This run uses the IHP SG13G2 PDK with a modified .lib file. The gates' delay, capacitance and power values were changed, so the results differ from those of the original IHP SG13G2. The other PDK files (.lef, .gds, wire RC) are unchanged.

==> config.mk <==
export PLATFORM = ihp-sg13g2
export DESIGN_NAME = drum_timing_flat
export DESIGN_NICKNAME = d
export VERILOG_FILES = /design/src/rtl/g15_pkg.sv /design/src/rtl/drum_timing_if.sv /design/src/rtl/drum_timing.sv /design/src/flat_wrapper.sv
export SDC_FILE = /design/constraint.sdc
export NUM_CORES = 1
export LEC_CHECK = 0
export BUFFER_PORTS_ARGS = -buffer_cell sg13g2_buf_2
export CAP_MARGIN = 20
export CORE_UTILIZATION = 57
export CTS_BUF_LIST = sg13g2_buf_16
export DETAILED_ROUTE_END_ITERATION = 12
export GPL_ROUTABILITY_DRIVEN = 1
export LIB_FILES = /design/modified/sg13g2_stdcell_typ_1p20V_25C.lib
export PLACE_DENSITY_LB_ADDON = 0.12
export SLEW_MARGIN = 20
export SYNTH_ARGS = -nofsm -noshare
export SYNTH_HDL_FRONTEND = slang
export SYNTH_SLANG_ARGS = --single-unit
export TNS_END_PERCENT = 100
==> constraint.sdc <==
create_clock -name CLOCK -period 4.9 [get_ports CLOCK]
set_input_delay 0.49 -clock CLOCK [delete_from_list [all_inputs] [get_ports CLOCK]]
set_output_delay 0.49 -clock CLOCK [all_outputs]
set_load 0.005 [all_outputs]
==> src/rtl/g15_pkg.sv <==
// Shared drum timing constants and the transfer-window FSM state encoding.
package g15_pkg;

  localparam int unsigned BITS_PER_WORD  = 29;
  localparam int unsigned WORDS_PER_LINE = 108;
  localparam int unsigned LINE_BITS      = BITS_PER_WORD * WORDS_PER_LINE;

  localparam int unsigned BIT_W   = 5;
  localparam int unsigned WORD_W  = 7;
  localparam int unsigned PHASE_W = 2;

  typedef enum logic [1:0] {
    ST_IDLE = 2'd0,
    ST_WAIT = 2'd1,
    ST_XFER = 2'd2
  } drum_state_e;

endpackage

==> src/rtl/drum_timing_if.sv <==
// Request and timing/status bundle between a line controller and drum_timing.
interface drum_timing_if;
  import g15_pkg::*;

  logic               START;
  logic               BLOCK;
  logic [WORD_W-1:0]  CMD_T;
  logic [BIT_W-1:0]   BIT_CNT;
  logic [WORD_W-1:0]  WORD_CNT;
  logic               T0;
  logic               T29;
  logic               L107;
  logic [PHASE_W-1:0] PHASE;
  logic               TR;
  logic               BUSY;
  logic               DONE;
  logic               ERR;

  modport master (
    output START, BLOCK, CMD_T,
    input  BIT_CNT, WORD_CNT, T0, T29, L107, PHASE, TR, BUSY, DONE, ERR
  );

  modport slave (
    input  START, BLOCK, CMD_T,
    output BIT_CNT, WORD_CNT, T0, T29, L107, PHASE, TR, BUSY, DONE, ERR
  );

endinterface

==> src/rtl/drum_timing.sv <==
// Free-running drum bit/word counters plus a transfer-window FSM that opens
// the TR gate for one word (single) or a run of words ending at T (block).
module drum_timing
  import g15_pkg::*;
(
  input  logic          CLOCK,
  input  logic          rst,
  drum_timing_if.slave  bus
);

  logic [BIT_W-1:0]  bit_q,  bit_d;
  logic [WORD_W-1:0] word_q, word_d;
  logic [WORD_W-1:0] t_q;
  logic              block_q;
  logic              err_q;
  drum_state_e       state_q;

  logic              last_bit_c;
  logic              win_end_c;
  logic              cmd_ok_c;

  // Next counter values; the FSM looks ahead so TR lines up with bit 0.
  always_comb begin
    bit_d  = bit_q + 1'b1;
    word_d = word_q;
    if (last_bit_c) begin
      bit_d  = '0;
      word_d = (word_q == WORD_W'(WORDS_PER_LINE - 1)) ? '0 : word_q + 1'b1;
    end
  end

  assign last_bit_c = (bit_q == BIT_W'(BITS_PER_WORD - 1));
  assign win_end_c  = (state_q == ST_XFER) && last_bit_c && (word_q == t_q);
  assign cmd_ok_c   = (bus.CMD_T < WORD_W'(WORDS_PER_LINE));

  always_ff @(posedge CLOCK) begin
    if (rst) begin
      bit_q   <= '0;
      word_q  <= '0;
      t_q     <= '0;
      block_q <= 1'b0;
      err_q   <= 1'b0;
      state_q <= ST_IDLE;
    end else begin
      bit_q  <= bit_d;
      word_q <= word_d;
      err_q  <= 1'b0;
      case (state_q)
        ST_IDLE: begin
          if (bus.START) begin
            if (cmd_ok_c) begin
              t_q     <= bus.CMD_T;
              block_q <= bus.BLOCK;
              state_q <= ST_WAIT;
            end else begin
              err_q <= 1'b1;
            end
          end
        end
        ST_WAIT: begin
          if ((bit_d == '0) && (block_q || (word_d == t_q))) begin
            state_q <= ST_XFER;
          end
        end
        ST_XFER: begin
          if (win_end_c) begin
            state_q <= ST_IDLE;
          end
        end
        default: state_q <= ST_IDLE;
      endcase
    end
  end

  assign bus.BIT_CNT  = bit_q;
  assign bus.WORD_CNT = word_q;
  assign bus.T0       = (bit_q == '0);
  assign bus.T29      = last_bit_c;
  assign bus.L107     = (word_q == WORD_W'(WORDS_PER_LINE - 1));
  assign bus.PHASE    = word_q[PHASE_W-1:0];
  assign bus.TR       = (state_q == ST_XFER);
  assign bus.BUSY     = (state_q != ST_IDLE);
  assign bus.DONE     = win_end_c;
  assign bus.ERR      = err_q;

endmodule

==> src/flat_wrapper.sv <==
// flat-port wrapper written by rule: the top's interface ports become plain ports
module drum_timing_flat import g15_pkg::*;
  (CLOCK, rst, bus_START, bus_BLOCK, bus_CMD_T, bus_BIT_CNT, bus_WORD_CNT, bus_T0, bus_T29, bus_L107, bus_PHASE, bus_TR, bus_BUSY, bus_DONE, bus_ERR);
  drum_timing_if bus_i ();
  input  logic CLOCK;
  input  logic rst;
  input wire logic [$bits(bus_i.START)-1:0] bus_START;
  input wire logic [$bits(bus_i.BLOCK)-1:0] bus_BLOCK;
  input wire logic [$bits(bus_i.CMD_T)-1:0] bus_CMD_T;
  output wire logic [$bits(bus_i.BIT_CNT)-1:0] bus_BIT_CNT;
  output wire logic [$bits(bus_i.WORD_CNT)-1:0] bus_WORD_CNT;
  output wire logic [$bits(bus_i.T0)-1:0] bus_T0;
  output wire logic [$bits(bus_i.T29)-1:0] bus_T29;
  output wire logic [$bits(bus_i.L107)-1:0] bus_L107;
  output wire logic [$bits(bus_i.PHASE)-1:0] bus_PHASE;
  output wire logic [$bits(bus_i.TR)-1:0] bus_TR;
  output wire logic [$bits(bus_i.BUSY)-1:0] bus_BUSY;
  output wire logic [$bits(bus_i.DONE)-1:0] bus_DONE;
  output wire logic [$bits(bus_i.ERR)-1:0] bus_ERR;
  assign bus_i.START = bus_START;
  assign bus_i.BLOCK = bus_BLOCK;
  assign bus_i.CMD_T = bus_CMD_T;
  assign bus_BIT_CNT = bus_i.BIT_CNT;
  assign bus_WORD_CNT = bus_i.WORD_CNT;
  assign bus_T0 = bus_i.T0;
  assign bus_T29 = bus_i.T29;
  assign bus_L107 = bus_i.L107;
  assign bus_PHASE = bus_i.PHASE;
  assign bus_TR = bus_i.TR;
  assign bus_BUSY = bus_i.BUSY;
  assign bus_DONE = bus_i.DONE;
  assign bus_ERR = bus_i.ERR;
  drum_timing u_core (.CLOCK(CLOCK), .rst(rst), .bus(bus_i));
endmodule
==> ihp-sg13g2_excerpts/config.mk <==
# From ihp-sg13g2/config.mk (excerpt)
# A value set with ?= is a default, which the design's own settings replace.
export DONT_USE_CELLS += \
sg13g2_lgcp_1 \
sg13g2_sighold \
sg13g2_slgcp_1 \
sg13g2_dfrbp_2
export IO_PLACER_V ?= Metal2
export IO_PLACER_H ?= Metal3
export MIN_ROUTING_LAYER    ?= Metal2
export MAX_ROUTING_LAYER    ?= Metal5
==> ihp-sg13g2_excerpts/tech.lef <==
# From ihp-sg13g2/lef/sg13g2_tech.lef (excerpt)
LAYER Metal1
  TYPE ROUTING ;
  DIRECTION HORIZONTAL ;
  PITCH 0.42 ;
  WIDTH 0.16 ;
END Metal1
LAYER Metal2
  TYPE ROUTING ;
  DIRECTION VERTICAL ;
  PITCH 0.48 ;
  WIDTH 0.20 ;
END Metal2
LAYER Metal3
  TYPE ROUTING ;
  DIRECTION HORIZONTAL ;
  PITCH 0.42 ;
  WIDTH 0.20 ;
END Metal3
LAYER Metal4
  TYPE ROUTING ;
  DIRECTION VERTICAL ;
  PITCH 0.48 ;
  WIDTH 0.20 ;
END Metal4
LAYER Metal5
  TYPE ROUTING ;
  DIRECTION HORIZONTAL ;
  PITCH 0.42 ;
  WIDTH 0.20 ;
END Metal5
# From ihp-sg13g2/lef/sg13g2_stdcell.lef (excerpt)
SITE CoreSite
  CLASS CORE ;
  SIZE 0.48 BY 3.78 ;
END CoreSite
==> ihp-sg13g2_excerpts/setRC.tcl <==
# From ihp-sg13g2/setRC.tcl (excerpt)
# kohm/um and pF/um, for estimates until the routed wires are extracted.
set_layer_rc -layer Metal2 -resistance 2.53519E-03 -capacitance 1.69121E-04
set_layer_rc -layer Metal3 -resistance 1.54329E-03 -capacitance 1.82832E-04
set_layer_rc -layer Metal4 -resistance 6.31424E-04 -capacitance 1.66454E-04
set_layer_rc -layer Metal5 -resistance 6.84051E-04 -capacitance 8.57431E-05
set_wire_rc -signal -resistance 2.07259E-03 -capacitance 1.73072E-04
set_wire_rc -clock -resistance 2.48603E-03 -capacitance 1.44812E-04
==> ihp-sg13g2_excerpts/modified/cells.lib <==
/* Modified .lib (not the original IHP SG13G2 values) */
/* An excerpt, not the whole library; the values are the modified ones that the flow read. It holds,
   for a selection of cell families, the type with the most total area after synthesis of the first
   run. It also covers part of the worst setup path after synthesis of the first run. Delay tables
   are given for some arcs of that path, cut to the rows and columns near its slews and loads. The
   other tables are samples, cut to their first index points. Everything else is left out. */
/* /design/modified/sg13g2_stdcell_typ_1p20V_25C.lib (modified) */
library (sg13g2_stdcell_typ_1p20V_25C) {
  delay_model : table_lookup;
  capacitive_load_unit (1,pf);
  leakage_power_unit : "1pW";
  time_unit : "1ns";
  voltage_unit : "1V";
  nom_voltage : 1.2;
  power_lut_template (POWER_7x7ds1) {
    variable_1 : input_transition_time;
    variable_2 : total_output_net_capacitance;
  }
  lu_table_template (TIMING_DELAY_7x7ds1) {
    variable_1 : input_net_transition;
    variable_2 : total_output_net_capacitance;
  }
  power_lut_template (passive_POWER_7x1ds1) {
    variable_1 : input_transition_time;
  }
  cell (sg13g2_a21oi_1) {
    area : 9.072;
    cell_leakage_power : 73.2653;
    pin (Y) {
      direction : "output";
      function : "!((A1*A2)+B1)";
      timing () {
        related_pin : "A2";
        timing_sense : negative_unate;
        timing_type : combinational;
        cell_fall (TIMING_DELAY_7x7ds1) {
          index_1 ("0.0966, 0.174, 0.3294");
          index_2 ("0.001, 0.0234");
          values ( \
            "0.10081, 0.24406", \
            "0.127124, 0.289013", \
            "0.163723, 0.363147" \
          );
        }
      }
      internal_power () {
        related_pin : "B1";
        rise_power (POWER_7x7ds1) {
          index_1 ("0.0186, 0.0966");
          index_2 ("0.001, 0.0234");
          values ( \
            "0.00244731, 0.00293559", \
            "0.00238244, 0.00266401" \
          );
        }
      }
    }
    pin (A1) {
      direction : "input";
      capacitance : 0.00268239;
    }
    pin (A2) {
      direction : "input";
      capacitance : 0.00271405;
    }
    pin (B1) {
      direction : "input";
      capacitance : 0.00256168;
    }
  }
  cell (sg13g2_a21oi_2) {
    area : 14.5152;
    pin (Y) {
      direction : "output";
      function : "!((A1*A2)+B1)";
      timing () {
        related_pin : "A2";
        timing_sense : negative_unate;
        timing_type : combinational;
        cell_fall (TIMING_DELAY_7x7ds1) {
          index_1 ("0.0186, 0.0966");
          index_2 ("0.001, 0.0468");
          values ( \
            "0.0566079, 0.191716", \
            "0.0954937, 0.243684" \
          );
        }
      }
    }
    pin (A1) {
      direction : "input";
      capacitance : 0.00517361;
    }
    pin (A2) {
      direction : "input";
      capacitance : 0.00541145;
    }
    pin (B1) {
      direction : "input";
      capacitance : 0.0050197;
    }
  }
  cell (sg13g2_and2_1) {
    area : 9.072;
    cell_leakage_power : 68.805;
    pin (X) {
      direction : "output";
      function : "(A*B)";
      timing () {
        related_pin : "A";
        timing_sense : positive_unate;
        timing_type : combinational;
        cell_rise (TIMING_DELAY_7x7ds1) {
          index_1 ("0.0186, 0.0966, 0.174");
          index_2 ("0.001, 0.0234");
          values ( \
            "0.0656345, 0.133731", \
            "0.0975023, 0.166563", \
            "0.118415, 0.188293" \
          );
        }
      }
    }
    pin (A) {
      direction : "input";
      capacitance : 0.00213575;
    }
    pin (B) {
      direction : "input";
      capacitance : 0.00213034;
    }
  }
  cell (sg13g2_buf_1) {
    area : 7.2576;
    cell_leakage_power : 58.468;
    pin (X) {
      direction : "output";
      function : "A";
    }
    pin (A) {
      direction : "input";
      capacitance : 0.00160701;
    }
  }
  cell (sg13g2_buf_8) {
    area : 23.5872;
    pin (X) {
      direction : "output";
      function : "A";
      timing () {
        related_pin : "A";
        timing_sense : positive_unate;
        timing_type : combinational;
        cell_fall (TIMING_DELAY_7x7ds1) {
          index_1 ("0.0186, 0.0966");
          index_2 ("0.001, 0.1872");
          values ( \
            "0.0794314, 0.162016", \
            "0.126249, 0.210358" \
          );
        }
      }
    }
    pin (A) {
      direction : "input";
      capacitance : 0.0060817;
    }
  }
  cell (sg13g2_dfrbpq_1) {
    area : 48.9888;
    cell_leakage_power : 418.623;
    pin (Q) {
      direction : "output";
      function : "IQ";
      timing () {
        related_pin : "CLK";
        timing_sense : non_unate;
        timing_type : rising_edge;
        cell_fall (TIMING_DELAY_7x7ds1) {
          index_1 ("0.0186, 0.0966");
          index_2 ("0.001, 0.0234");
          values ( \
            "0.131142, 0.17775", \
            "0.16311, 0.209825" \
          );
        }
      }
    }
    pin (CLK) {
      direction : "input";
      capacitance : 0.00265889;
      internal_power () {
        rise_power (passive_POWER_7x1ds1) {
          index_1 ("0.0186, 0.0966");
          values ( \
            "0.0119305, 0.0115133" \
          );
        }
      }
    }
    pin (D) {
      direction : "input";
      capacitance : 0.00136284;
    }
    pin (RESET_B) {
      direction : "input";
      capacitance : 0.00488319;
    }
    ff (IQ,IQN) {
      clear : "RESET_B'";
      clocked_on : "CLK";
      next_state : "D";
    }
  }
  cell (sg13g2_inv_1) {
    area : 5.4432;
    cell_leakage_power : 37.1719;
    pin (Y) {
      direction : "output";
      function : "!(A)";
      timing () {
        related_pin : "A";
        timing_sense : negative_unate;
        timing_type : combinational;
        cell_rise (TIMING_DELAY_7x7ds1) {
          index_1 ("0.0186, 0.0966");
          index_2 ("0.001, 0.0234, 0.039");
          values ( \
            "0.0269398, 0.111215, 0.167859", \
            "0.0521818, 0.166866, 0.225768" \
          );
        }
      }
    }
    pin (A) {
      direction : "input";
      capacitance : 0.00289612;
    }
  }
  cell (sg13g2_mux2_1) {
    area : 18.144;
    cell_leakage_power : 125.633;
    pin (X) {
      direction : "output";
      function : "(!S*A0)+(S*A1)";
      timing () {
        related_pin : "A0";
        timing_sense : positive_unate;
        timing_type : combinational;
        cell_rise (TIMING_DELAY_7x7ds1) {
          index_1 ("0.0186, 0.0966, 0.174");
          index_2 ("0.001, 0.0234");
          values ( \
            "0.0987584, 0.187037", \
            "0.143152, 0.231846", \
            "0.173361, 0.263172" \
          );
        }
      }
    }
    pin (A0) {
      direction : "input";
      capacitance : 0.00208541;
    }
    pin (A1) {
      direction : "input";
      capacitance : 0.00216346;
    }
    pin (S) {
      direction : "input";
      capacitance : 0.00378773;
    }
  }
  cell (sg13g2_nand2_1) {
    area : 7.2576;
    cell_leakage_power : 53.6221;
    pin (Y) {
      direction : "output";
      function : "!(A*B)";
      timing () {
        related_pin : "A";
        timing_sense : negative_unate;
        timing_type : combinational;
        cell_rise (TIMING_DELAY_7x7ds1) {
          index_1 ("0.0186, 0.0966");
          index_2 ("0.001, 0.0234");
          values ( \
            "0.0286247, 0.109444", \
            "0.0550691, 0.163186" \
          );
        }
      }
    }
    pin (A) {
      direction : "input";
      capacitance : 0.00199129;
    }
    pin (B) {
      direction : "input";
      capacitance : 0.0020549;
    }
  }
  cell (sg13g2_nor2_1) {
    area : 7.2576;
    cell_leakage_power : 59.7049;
    pin (Y) {
      direction : "output";
      function : "!(A+B)";
      internal_power () {
        related_pin : "B";
        rise_power (POWER_7x7ds1) {
          index_1 ("0.0186, 0.0966");
          index_2 ("0.001, 0.0234");
          values ( \
            "0.00218997, 0.00259958", \
            "0.00210819, 0.00235125" \
          );
        }
      }
    }
    pin (A) {
      direction : "input";
      capacitance : 0.00270621;
    }
    pin (B) {
      direction : "input";
      capacitance : 0.00259796;
    }
  }
  cell (sg13g2_nor3_2) {
    area : 16.3296;
    pin (Y) {
      direction : "output";
      function : "!(A+B+C)";
      timing () {
        related_pin : "B";
        timing_sense : negative_unate;
        timing_type : combinational;
        cell_rise (TIMING_DELAY_7x7ds1) {
          index_1 ("0.0186, 0.0966, 0.174");
          index_2 ("0.001, 0.0468");
          values ( \
            "0.0912235, 0.379847", \
            "0.125833, 0.420868", \
            "0.146365, 0.457792" \
          );
        }
      }
    }
    pin (A) {
      direction : "input";
      capacitance : 0.00512612;
    }
    pin (B) {
      direction : "input";
      capacitance : 0.0051191;
    }
    pin (C) {
      direction : "input";
      capacitance : 0.00495895;
    }
  }
  cell (sg13g2_nor4_2) {
    area : 21.7728;
    pin (Y) {
      direction : "output";
      function : "!(A+B+C+D)";
      timing () {
        related_pin : "B";
        timing_sense : negative_unate;
        timing_type : combinational;
        cell_rise (TIMING_DELAY_7x7ds1) {
          index_1 ("0.0186, 0.0966, 0.174");
          index_2 ("0.001, 0.0468");
          values ( \
            "0.150027, 0.537505", \
            "0.185799, 0.57515", \
            "0.20908, 0.60509" \
          );
        }
      }
    }
    pin (A) {
      direction : "input";
      capacitance : 0.0051254;
    }
    pin (B) {
      direction : "input";
      capacitance : 0.00508827;
    }
    pin (C) {
      direction : "input";
      capacitance : 0.00504813;
    }
    pin (D) {
      direction : "input";
      capacitance : 0.00492523;
    }
  }
  cell (sg13g2_o21ai_1) {
    area : 9.072;
    cell_leakage_power : 68.3856;
    pin (Y) {
      direction : "output";
      function : "!((A1+A2)*B1)";
      timing () {
        related_pin : "A1";
        timing_sense : negative_unate;
        timing_type : combinational;
        cell_rise (TIMING_DELAY_7x7ds1) {
          index_1 ("0.0186, 0.0966, 0.174");
          index_2 ("0.001, 0.0234, 0.039");
          values ( \
            "0.0487943, 0.163248, 0.241618", \
            "0.0696043, 0.186903, 0.265481", \
            "0.0831353, 0.207148, 0.286013" \
          );
        }
      }
    }
    pin (A1) {
      direction : "input";
      capacitance : 0.00337155;
    }
    pin (A2) {
      direction : "input";
      capacitance : 0.0033406;
    }
    pin (B1) {
      direction : "input";
      capacitance : 0.00320963;
    }
  }
  cell (sg13g2_or2_1) {
    area : 9.072;
    cell_leakage_power : 102.257;
    pin (X) {
      direction : "output";
      function : "(A+B)";
      timing () {
        related_pin : "A";
        timing_sense : positive_unate;
        timing_type : combinational;
        cell_fall (TIMING_DELAY_7x7ds1) {
          index_1 ("0.0186, 0.0966, 0.174");
          index_2 ("0.001, 0.0234");
          values ( \
            "0.091801, 0.155802", \
            "0.120867, 0.185682", \
            "0.141169, 0.207651" \
          );
        }
      }
    }
    pin (A) {
      direction : "input";
      capacitance : 0.00214781;
    }
    pin (B) {
      direction : "input";
      capacitance : 0.00199849;
    }
  }
  cell (sg13g2_tiehi) {
    area : 7.2576;
    cell_leakage_power : 37.743;
    pin (L_HI) {
      direction : "output";
      function : "1";
    }
  }
  cell (sg13g2_xnor2_1) {
    area : 14.5152;
    cell_leakage_power : 153.866;
    pin (Y) {
      direction : "output";
      function : "!(A^B)";
      timing () {
        related_pin : "A";
        timing_sense : non_unate;
        timing_type : combinational;
        cell_rise (TIMING_DELAY_7x7ds1) {
          index_1 ("0.0186, 0.0966, 0.174");
          index_2 ("0.001, 0.0234, 0.039");
          values ( \
            "0.0407971, 0.139811, 0.20726", \
            "0.0614534, 0.163937, 0.231659", \
            "0.0742854, 0.184775, 0.253082" \
          );
        }
      }
    }
    pin (A) {
      direction : "input";
      capacitance : 0.00444121;
    }
    pin (B) {
      direction : "input";
      capacitance : 0.00401976;
    }
  }
}
# results with the modified .lib
# After elaboration in Yosys (flattened, before gate mapping)
# Index checks and enable logic that the tools add are counted.
[classes] add_sub_neg=2 order_cmp=1 eq_ne=10 mux=9 bitwise_logic=2 reduce_logical=11
[ops] cell="== test 7 bit" count=2
[ops] cell="2-to-1 mux 7 bit" count=2
[ops] cell="zero test 5 bit" count=2
[ops] cell="2-to-1 mux 2 bit" count=4
[ops] cell="adder 7 x 1 -> 7 bit (second input constant)" count=1
[ops] cell="== test 7 bit (second input constant)" count=1
[ops] cell="< comparator 7 bit (second input constant)" count=1
[ops] cell="!= test 2 x 1 -> 1 bit (second input constant)" count=3
[ops] cell="case mux 2 bit (3 select lines)" count=1
[ops] cell="adder 5 x 1 -> 5 bit (second input constant)" count=1
[ops] cell="== test 5 bit (second input constant)" count=1
[ops] cell="2-to-1 mux 5 bit" count=1
[ops] cell="AND reduction 4 bit" count=1
[ops] cell="logical AND 1 bit" count=3
[ops] cell="AND reduction 3 bit" count=1
[ops] cell="OR reduction 3 bit" count=1
[ops] cell="== test 2 x 1 -> 1 bit (second input constant)" count=1
[ops] cell="== test 2 bit (second input constant)" count=1
[ops] cell="zero test 2 bit" count=1
[ops] cell="!= test 2 bit (second input constant)" count=1
[ops] cell="NOT 1 bit" count=2
[ops] cell="nonzero test 2 bit" count=1
[ops] cell="logical OR 1 bit" count=1
[ops] cell="2-to-1 mux 1 bit" count=1
[totals] ff_bits=23 input_bits=11 word_cells=41

# Logic depth before layout (Yosys ltp)
# Gate-level depths: netlist of the first run.
[logic_depth] ltp_word=8 depth_mapped=10

# Worst setup path after synthesis of the first run
# No wires, ideal clock.
[synth_path] path_kind="register to register" startpoint="register u_core.bit_q[0], in the netlist u_core.bus.BIT_CNT[0]" endpoint="register u_core.state_q[0]" t_arrival_ps=1483 path_slack_ps=3304 stages_incl_launch_ff=10 path_buffers=2 path_cell_list="dfrbpq_1 buf_8 or2_1 buf_4 nor3_2 a21oi_1 a21o_1 nor4_2 a21o_1 a21oi_2"
[synth_via] elab_chain_cells=7 word_cells_on_any_way=13
[synth_rtl] item="start, declared" line_no="drum_timing.sv:11" source="logic [BIT_W-1:0] bit_q, bit_d;"
[synth_rtl] item="start signal, assigned" line_no="drum_timing.sv:45" source="bit_q <= bit_d;"
[synth_rtl] item="branches (longest 6 deep; another with adder 5 x 1 -> 5 bit)"
[synth_rtl] item="AND reduction 4 bit (no line) *"
[synth_rtl] item="end signal, assigned" line_no="drum_timing.sv:62" source="state_q <= ST_XFER;"
[synth_rtl] item="end signal, assigned" line_no="drum_timing.sv:67" source="state_q <= ST_IDLE;"
[synth_rtl] item="end signal, assigned" line_no="drum_timing.sv:70" source="default: state_q <= ST_IDLE;"
[synth_rtl] item="end, declared" line_no="drum_timing.sv:16" source="drum_state_e state_q;"
# Every way passes the cells marked *.
# A chain may end at the register's enable or synchronous reset.

# Worst setup path in the final report of the first run
[layout_path] startpoint="register u_core.bit_q[4], in the netlist u_core.bus.BIT_CNT[4]" endpoint="register u_core.state_q[0]"
# Same word-level chain as after synthesis.

# Use of the excerpt's cells after synthesis of the first run
[synth_cells_by_type] cell="dfrbpq_1" count=23 total_area_um2=1126.7
[synth_cells_by_type] cell="a21oi_1" count=20 total_area_um2=181.4
[synth_cells_by_type] cell="nor2_1" count=20 total_area_um2=145.2
[synth_cells_by_type] cell="xnor2_1" count=9 total_area_um2=130.6
[synth_cells_by_type] cell="o21ai_1" count=13 total_area_um2=117.9
[synth_cells_by_type] cell="nand2_1" count=15 total_area_um2=108.9
[synth_cells_by_type] cell="and2_1" count=8 total_area_um2=72.6
[synth_cells_by_type] cell="buf_1" count=7 total_area_um2=50.8
[synth_cells_by_type] cell="inv_1" count=7 total_area_um2=38.1
[synth_cells_by_type] cell="mux2_1" count=2 total_area_um2=36.3
[synth_cells_by_type] cell="or2_1" count=3 total_area_um2=27.2
[synth_cells_by_type] cell="buf_8" count=1 total_area_um2=23.6
[synth_cells_by_type] cell="nor4_2" count=1 total_area_um2=21.8
[synth_cells_by_type] cell="nor3_2" count=1 total_area_um2=16.3
[synth_cells_by_type] cell="a21oi_2" count=1 total_area_um2=14.5
[synth_cells_by_type] cell="tiehi" count=1 total_area_um2=7.3
[synth_cells_by_type] cell="other types (20)" count=57 total_area_um2=631.4
[synth_cells_by_type] cell="total" count=189 total_area_um2=2750.6

# Slew, load and delay along the worst setup path after synthesis of the first run
# No wires, ideal clock.
[synth_launch] path_kind="register to register" launch_clock_arrival_ns=0.0000
[synth_arcs] cell="dfrbpq_1" arc="CLK -> Q" edge_in_out="rise -> fall" input_slew_ns=0.0000 fanout=2 load_pF=0.0110 arc_delay_ns=0.1443 out_arrival_ns=0.1443
[synth_arcs] cell="buf_8" arc="A -> X" edge_in_out="fall -> fall" input_slew_ns=0.0366 fanout=7 load_pF=0.0196 arc_delay_ns=0.0985 out_arrival_ns=0.2428
[synth_arcs] cell="or2_1" arc="A -> X" edge_in_out="fall -> fall" input_slew_ns=0.0297 fanout=1 load_pF=0.0025 arc_delay_ns=0.1003 out_arrival_ns=0.3431
[synth_arcs] cell="buf_4" arc="A -> X" edge_in_out="fall -> fall" input_slew_ns=0.0271 fanout=6 load_pF=0.0170 arc_delay_ns=0.0978 out_arrival_ns=0.4409
[synth_arcs] cell="nor3_2" arc="B -> Y" edge_in_out="fall -> rise" input_slew_ns=0.0357 fanout=8 load_pF=0.0206 arc_delay_ns=0.2229 out_arrival_ns=0.6638
[synth_arcs] cell="a21oi_1" arc="A2 -> Y" edge_in_out="rise -> fall" input_slew_ns=0.2381 fanout=1 load_pF=0.0023 arc_delay_ns=0.1524 out_arrival_ns=0.8162
[synth_arcs] cell="a21o_1" arc="B1 -> X" edge_in_out="fall -> fall" input_slew_ns=0.0850 fanout=1 load_pF=0.0051 arc_delay_ns=0.1802 out_arrival_ns=0.9964
[synth_arcs] cell="nor4_2" arc="B -> Y" edge_in_out="fall -> rise" input_slew_ns=0.0478 fanout=2 load_pF=0.0051 arc_delay_ns=0.1979 out_arrival_ns=1.1943
[synth_arcs] cell="a21o_1" arc="A1 -> X" edge_in_out="rise -> rise" input_slew_ns=0.1604 fanout=1 load_pF=0.0055 arc_delay_ns=0.2112 out_arrival_ns=1.4056
[synth_arcs] cell="a21oi_2" arc="A2 -> Y" edge_in_out="rise -> fall" input_slew_ns=0.0574 fanout=1 load_pF=0.0014 arc_delay_ns=0.0771 out_arrival_ns=1.4827
[synth_path_end] t_arrival_ns=1.4827 required_ns=4.7862 path_slack_ns=3.3035

# results with the modified .lib
==> impl_metrics.env, run 1 <==
export IMPL_status="finished, final reports clean"
export IMPL_crit_buf_inv=0
export IMPL_worst_ep_required_time_ns=4.95
export IMPL_cts_tree="built"
export IMPL_crit_slowest_cell="nor4_1"
export IMPL_dieArea_um2=10900
export IMPL_die_y_um=104
export IMPL_finalWirelength_mm=5.62
export IMPL_slew_viol_final=0
export IMPL_die_width_um=104
export IMPL_slowest_delay_ns=0.51
export IMPL_diodes=0
export IMPL_drt_vias_per_instance=6.24
export IMPL_synth_distinct_cells=36
export IMPL_n_tap_cell=0
export IMPL_drc=0
export IMPL_htree_levels=2
export IMPL_grt_pass1_vias=1372
export IMPL_maxCapViolCount=0
export IMPL_final_hold_violation_count=0
export IMPL_synth_common_cells="dfrbpq_1, a21oi_1, nor2_1"
export IMPL_dp_cells=236
export IMPL_whs_ns=0.289
export IMPL_ctsHoldBuffers=0
export IMPL_peakVddDrop_uv=2540
export IMPL_synthTopCellsByArea="dfrbpq_1, a21oi_1, nor2_1"
export IMPL_crit_family="simple AND/OR/NAND/NOR gates"
export IMPL_synth_cells=189
export IMPL_cp_arrival_ns=2.13
export IMPL_cts_buffers=5
export IMPL_insertion_delay_ns=0.16
export IMPL_yosysTopAreaCell="dfrbpq_1"
export IMPL_power_per_cell_area_nw_per_um2=163
export IMPL_gr_usage_all_layers_pct=7.32
export IMPL_yosys_warnings=1
export IMPL_worst_pin_slew_ns=0.465
export IMPL_antenna_found_initial=0
export IMPL_drtIter0Drc=115
export IMPL_drv_fanout=0
export IMPL_dp_hpwl_mm=4.29
export IMPL_period_share_pct=42.5
export IMPL_nFillCells=215
export IMPL_crit_path_max_fanout=7
export IMPL_syn_avg_cell_area_um2=14.6
export IMPL_ios=32
export IMPL_ant_nets=0
export IMPL_min_path_type="flip-flop to flip-flop"
export IMPL_yosysTopAreaCellShare_pct=41.0
export IMPL_start_util_pct=58.5
export IMPL_rows=18
export IMPL_nNetsFinal=254
export IMPL_synth_comb_area_leader="simple AND/OR/NAND/NOR gates"
export IMPL_cts_resized=0
export IMPL_vias=1510
export IMPL_post_place_ws_ns=3.00
export IMPL_startpoint_type="flip-flop"
export IMPL_drive_gt1_share_pct=17.8
export IMPL_cp_cell_sequence="nand3_1 -> nor4_1 -> nor2_1 -> a221oi_1 -> nor4_2 -> a21o_1 -> a21oi_2"
export IMPL_clkSlewWorstSetupHoldPaths_ns=0.03
export IMPL_port_buffers=31
export IMPL_yosys_mux_area_fraction_pct=2.04
export IMPL_cts_root_buffer="buf_16"
export IMPL_fmax_mhz=480
export IMPL_dr_pass1_iters=4
export IMPL_fp_coreArea_um2=4700
export IMPL_postCtsSetupBuffers=0
export IMPL_endpoint_kind="flip-flop"
export IMPL_fin_cells=242
export IMPL_min_period_ns=2.08
export IMPL_synthXorXnorAreaFrac_pct=5.80
export IMPL_grt_max_degree=9
export IMPL_skew_ns=0.00263
export IMPL_gp_congestion=0.525
export IMPL_ys_seq_area_share_pct=41.0
export IMPL_synth_compound_area_share_pct=14.2
export IMPL_synth_most_common_cell="dfrbpq_1"
export IMPL_setup_viol=0
export IMPL_grt_pass1_wl_mm=8.67
export IMPL_ctsLongestPathBuffers=2
export IMPL_fin_setup_tns_ns=0
export IMPL_grt_ovfl_total=0
export IMPL_cts_sinks=23
export IMPL_critPathKind="flip-flop to flip-flop"
export IMPL_setup_slack_ns=2.82
export IMPL_rsz0062_at_grt="false"
export IMPL_yosys_area_share_simple_pct=30.2
export IMPL_syn2layout_area_growth_pct=21.5
export IMPL_ys_ff_latch=23
export IMPL_p_leak_nw=69.7
export IMPL_dominantRegCellSynth="dfrbpq_1"
export IMPL_relSlewSlack_pct=81.5
export IMPL_syn_cell_area_um2=2750
export IMPL_wl_per_cell_um=23.2
-- cells by family after synthesis --
| kind of cell | after synthesis |
|---|---|
| buffers and inverters | 21 |
| other | 1 |
| AO/OA/AOI/OAI | 40 |
| multiplexers | 3 |
| XOR/XNOR | 11 |
| flip-flops | 23 |
| AND/OR/NAND/NOR | 90 |
-- worst register-to-register path: stages, from the launching register on --
cell and delay (ns):
dfrbpq_1 0.20, nand3_1 0.30, nor4_1 0.51, nor2_1 0.15, a221oi_1 0.34, nor4_2 0.17
a21o_1 0.20, a21oi_2 0.09
-- area by class of cell --
class                   count  area, um2  area share (%)
multi-input cells         144       1440            43.1
flip-flops and latches     23       1130            33.7
clock buffers               5        227            6.79
repair buffers             39        339            10.2
inverters                   7       38.1            1.14
clock inverters             1       5.44           0.163
tie cells                  23        167            4.99
-- routing by layer --
metal	GRT usage (%)	wire length [um]	part of all wire (%)	vias to the layer above
Metal2	21.5	3040	54	664
Metal4	0.361	547	9.7	0
Metal3	9.16	2030	36	91
Metal1	-	-	-	755
Metal5	0	0	0	-
-- flip-flops by register name (all words and copies together), names as in the netlist --
name,flops
u_core.block_q,1
u_core.bus.BIT_CNT,5
u_core.bus.ERR,1
u_core.bus.WORD_CNT,7
u_core.state_q,2
u_core.t_q,7
-- final timing paths --
check / from / end / slack [ns] / cells after the start
worst min register to register: u_core.t_q[4]$_SDFFE_PP0P_ / u_core.t_q[4]$_SDFFE_PP0P_ / 0.29 / 2
worst min-delay path: u_core.t_q[4]$_SDFFE_PP0P_ / u_core.t_q[4]$_SDFFE_PP0P_ / 0.29 / 2
worst max-delay path: u_core.bus.BIT_CNT[4]$_SDFF_PP0_ / u_core.state_q[0]$_SDFFE_PP0P_ / 2.82 / 7
worst max register to register: u_core.bus.BIT_CNT[4]$_SDFF_PP0_ / u_core.state_q[0]$_SDFFE_PP0P_ / 2.82 / 7
-- cells in the final DEF, fill, tap and decap left out --
| cell type | instances |
|---|---|
| a21o_1 | 3 |
| a21oi_1 | 20 |
| a21oi_2 | 1 |
| a221oi_1 | 2 |
| a22oi_1 | 1 |
| and2_1 | 8 |
| and3_1 | 2 |
| and4_1 | 2 |
| buf_1 | 8 |
| buf_16 | 5 |
| buf_2 | 31 |
| dfrbpq_1 | 23 |
| inv_1 | 8 |
| mux2_1 | 2 |
| mux2_2 | 1 |
| nand2_1 | 15 |
| nand2_2 | 1 |
| nand2b_1 | 4 |
| nand3_1 | 4 |
| nand3b_1 | 2 |
| nand4_1 | 3 |
| nor2_1 | 20 |
| nor2b_1 | 6 |
| nor3_1 | 8 |
| nor3_2 | 1 |
| nor4_1 | 7 |
| nor4_2 | 1 |
| o21ai_1 | 13 |
| or2_1 | 3 |
| or2_2 | 1 |
| or3_2 | 1 |
| or4_1 | 1 |
| tiehi | 23 |
| xnor2_1 | 9 |
| xor2_1 | 2 |
-- stage by stage --
step	util (%)	power, W	area (um2)
finish	71.1	0.000544	3340
global route	71.1	0.000558	3340
CTS	71.1	0.000545	3340
detailed placement	66.1	0.000333	3110
global placement	66.1	0.000332	3110
floorplan	-	0.000321	2910
-- report_power, final --
| part | internal, W | total (W) | switching [W] |
|---|---|---|---|
| combinational | 0.0000208 | 0.0000409 | 0.0000201 |
| sequential | 0.000285 | 0.000291 | 0.00000574 |
| clock | 0.000162 | 0.000212 | 0.0000499 |
Note: power is estimated with default switching activity, not from simulation.
==> run 2: changes to the inputs <==
--- a/config.mk
+++ b/config.mk
@@ -7,7 +7,7 @@
 export LEC_CHECK = 0
 export BUFFER_PORTS_ARGS = -buffer_cell sg13g2_buf_2
 export CAP_MARGIN = 20
-export CORE_UTILIZATION = 57
+export CORE_UTILIZATION = 56
 export CTS_BUF_LIST = sg13g2_buf_16
 export DETAILED_ROUTE_END_ITERATION = 12
 export GPL_ROUTABILITY_DRIVEN = 1
==> constraint.sdc (replaced) <==
create_clock -name CLOCK -period 2.15 [get_ports CLOCK]
set_input_delay 0.215 -clock CLOCK [delete_from_list [all_inputs] [get_ports CLOCK]]
set_output_delay 0.215 -clock CLOCK [all_outputs]
set_load 0.005 [all_outputs]
# results with the modified .lib
==> impl_metrics.env, run 2 (synthesis gave the netlist of run 1 again) <==
export IMPL_drive_gt1_share_pct=18.3
export IMPL_drv_fanout=0
export IMPL_slew_viol_final=0
export IMPL_startpoint_type="flip-flop"
export IMPL_relSlewSlack_pct=86.4
export IMPL_cts_sinks=23
export IMPL_cts_tree="built"
export IMPL_rsz0062_at_grt="false"
export IMPL_wl_per_cell_um=22.5
export IMPL_crit_path_max_fanout=7
export IMPL_rows=18
export IMPL_fmax_mhz=524
export IMPL_fin_util_pct=71.5
export IMPL_power_per_cell_area_nw_per_um2=366
export IMPL_dp_cells=237
export IMPL_die_width_um=105
export IMPL_ctsLongestPathBuffers=2
export IMPL_gr_usage_all_layers_pct=7.68
export IMPL_crit_slowest_cell="nand3_1"
export IMPL_drtIter0Drc=159
export IMPL_start_util_pct=58.1
export IMPL_p_sw_w=0.000172
export IMPL_grt_pass1_wl_mm=9.20
export IMPL_diodes=0
export IMPL_worst_ep_required_time_ns=2.20
export IMPL_cp_cell_sequence="nand3_1 -> nor3_2 -> buf_2 -> buf_1 -> mux2_2 -> xnor2_1 -> and4_1 -> a21o_1 -> a21oi_2"
export IMPL_dr_pass1_iters=4
export IMPL_setup_viol=0
export IMPL_p_clk_share_pct=39.1
export IMPL_endpoint_kind="flip-flop"
export IMPL_nNetsFinal=258
export IMPL_fin_cells=246
export IMPL_ios=32
export IMPL_finalWirelength_mm=5.53
export IMPL_p_leak_nw=68.8
export IMPL_critPathKind="flip-flop to flip-flop"
export IMPL_dieArea_um2=11000
export IMPL_cp_arrival_ns=1.96
export IMPL_gp_congestion=0.490
export IMPL_seqPwrFrac_pct=53.4
export IMPL_drc=0
export IMPL_cts_root_buffer="buf_16"
export IMPL_final_common_cell="buf_2"
export IMPL_fp_coreArea_um2=4740
export IMPL_ant_nets=0
export IMPL_dp_hpwl_mm=4.33
export IMPL_htree_levels=2
export IMPL_worst_pin_slew_ns=0.341
export IMPL_whs_path_depth=3
export IMPL_internal_power_w=0.00107
export IMPL_antenna_found_initial=0
export IMPL_min_period_ns=1.91
export IMPL_slowest_delay_ns=0.31
export IMPL_ctsHoldBuffers=0
export IMPL_r2r_slack_ns=0.24
export IMPL_p_sw_share_pct=13.9
export IMPL_syn2layout_area_growth_pct=23.0
export IMPL_status="finished, final reports clean"
export IMPL_skew_ns=0.00209
export IMPL_cts_buffers=5
export IMPL_die_y_um=105
export IMPL_grt_ovfl_total=0
export IMPL_min_path_type="input pin to flip-flop"
export IMPL_grt_max_degree=9
export IMPL_insertion_delay_ns=0.16
export IMPL_maxCapViolCount=0
export IMPL_vias=1450
export IMPL_final_hold_violation_count=0
export IMPL_final_cell_mix="buf_2, dfrbpq_1, tiehi"
export IMPL_grt_pass1_vias=1445
export IMPL_clkSlewWorstSetupHoldPaths_ns=0.03
export IMPL_n_tap_cell=0
export IMPL_p_comb_share_pct=7.5
export IMPL_fin_setup_tns_ns=0
export IMPL_peakVddDrop_uv=10000
export IMPL_period_share_pct=88.7
export IMPL_drt_vias_per_instance=5.89
export IMPL_reg2reg_depth=9
export IMPL_port_buffers=31
## run 2: cell types whose count changed in the layout (fill, tap and decap cells not counted)
cell,previous run,this run
buf_1,8,11
buf_2,31,32
nor4_1,7,6
nor4_2,1,2
## run 2: per-layer routing
layer   track usage (%)  vias up  wire [um]
Metal2             22.0      651       3100
Metal3             10.2       42       2210
Metal1                -      757          -
Metal4           0.0894        0        212
Metal5                0        -          0
## run 2: stage by stage
| step | setup WS, ns | total power (W) | hold slack, ns | instance area, um2 |
|---|---|---|---|---|
| finish | 0.242 | 0.00124 | 0.264 | 3380 |
| global route | 0.0632 | 0.00128 | 0.273 | 3380 |
| CTS | 0.164 | 0.00125 | 0.256 | 3350 |
| detailed placement | 0.256 | 0.000759 | 0.284 | 3120 |
| global placement | 0.364 | 0.000756 | 0.282 | 3120 |
| floorplan | 0.554 | 0.000732 | 0.265 | 2910 |
## run 2: worst max-delay path: cells and delay by family, from the launching register on
| family | cells | cell delay (ns) |
|---|---|---|
| buffers and inverters | 2 | 0.31 |
| xor gates and xnor gates | 1 | 0.06 |
| DFF | 1 | 0.20 |
| muxes | 1 | 0.25 |
| and+or+nand+nor | 3 | 0.70 |
| AOI/OAI and AO/OA | 2 | 0.26 |
## run 2: timing repair
item                                    CTS  global route
gates resized for setup                   0             1
setup buffers                             0             3
endpoints found under the setup margin    0             2
## run 2: cell type report
class,count,area [um2]
clock buffers,5,227
clock inverters,1,5.44
fillers,224,1350
inverters,7,38.1
multi-input cells,144,1450
flip-flops and latches,23,1130
tie cells,23,167
repair buffers,43,370
## run 2: path summary, 6_finish.rpt
kind                                         start                             end
hold / removal                        bus_CMD_T[0]      u_core.t_q[0]$_SDFFE_PP0P_
setup / recovery  u_core.bus.BIT_CNT[2]$_SDFF_PP0_  u_core.state_q[0]$_SDFFE_PP0P_
hold reg to reg         u_core.t_q[4]$_SDFFE_PP0P_      u_core.t_q[4]$_SDFFE_PP0P_
setup reg to reg  u_core.bus.BIT_CNT[2]$_SDFF_PP0_  u_core.state_q[0]$_SDFFE_PP0P_
## run 2: power by group through the flow
stage / Combinational (W) / Sequential (W) / Clock, W
floorplan: 0.0000688 / 0.000663 / 0
global placement: 0.0000886 / 0.000667 / 0
detailed placement: 0.0000908 / 0.000668 / 0
CTS: 0.0000915 / 0.000662 / 0.000492
global route: 0.000104 / 0.000665 / 0.000509
finish: 0.0000925 / 0.000663 / 0.000485
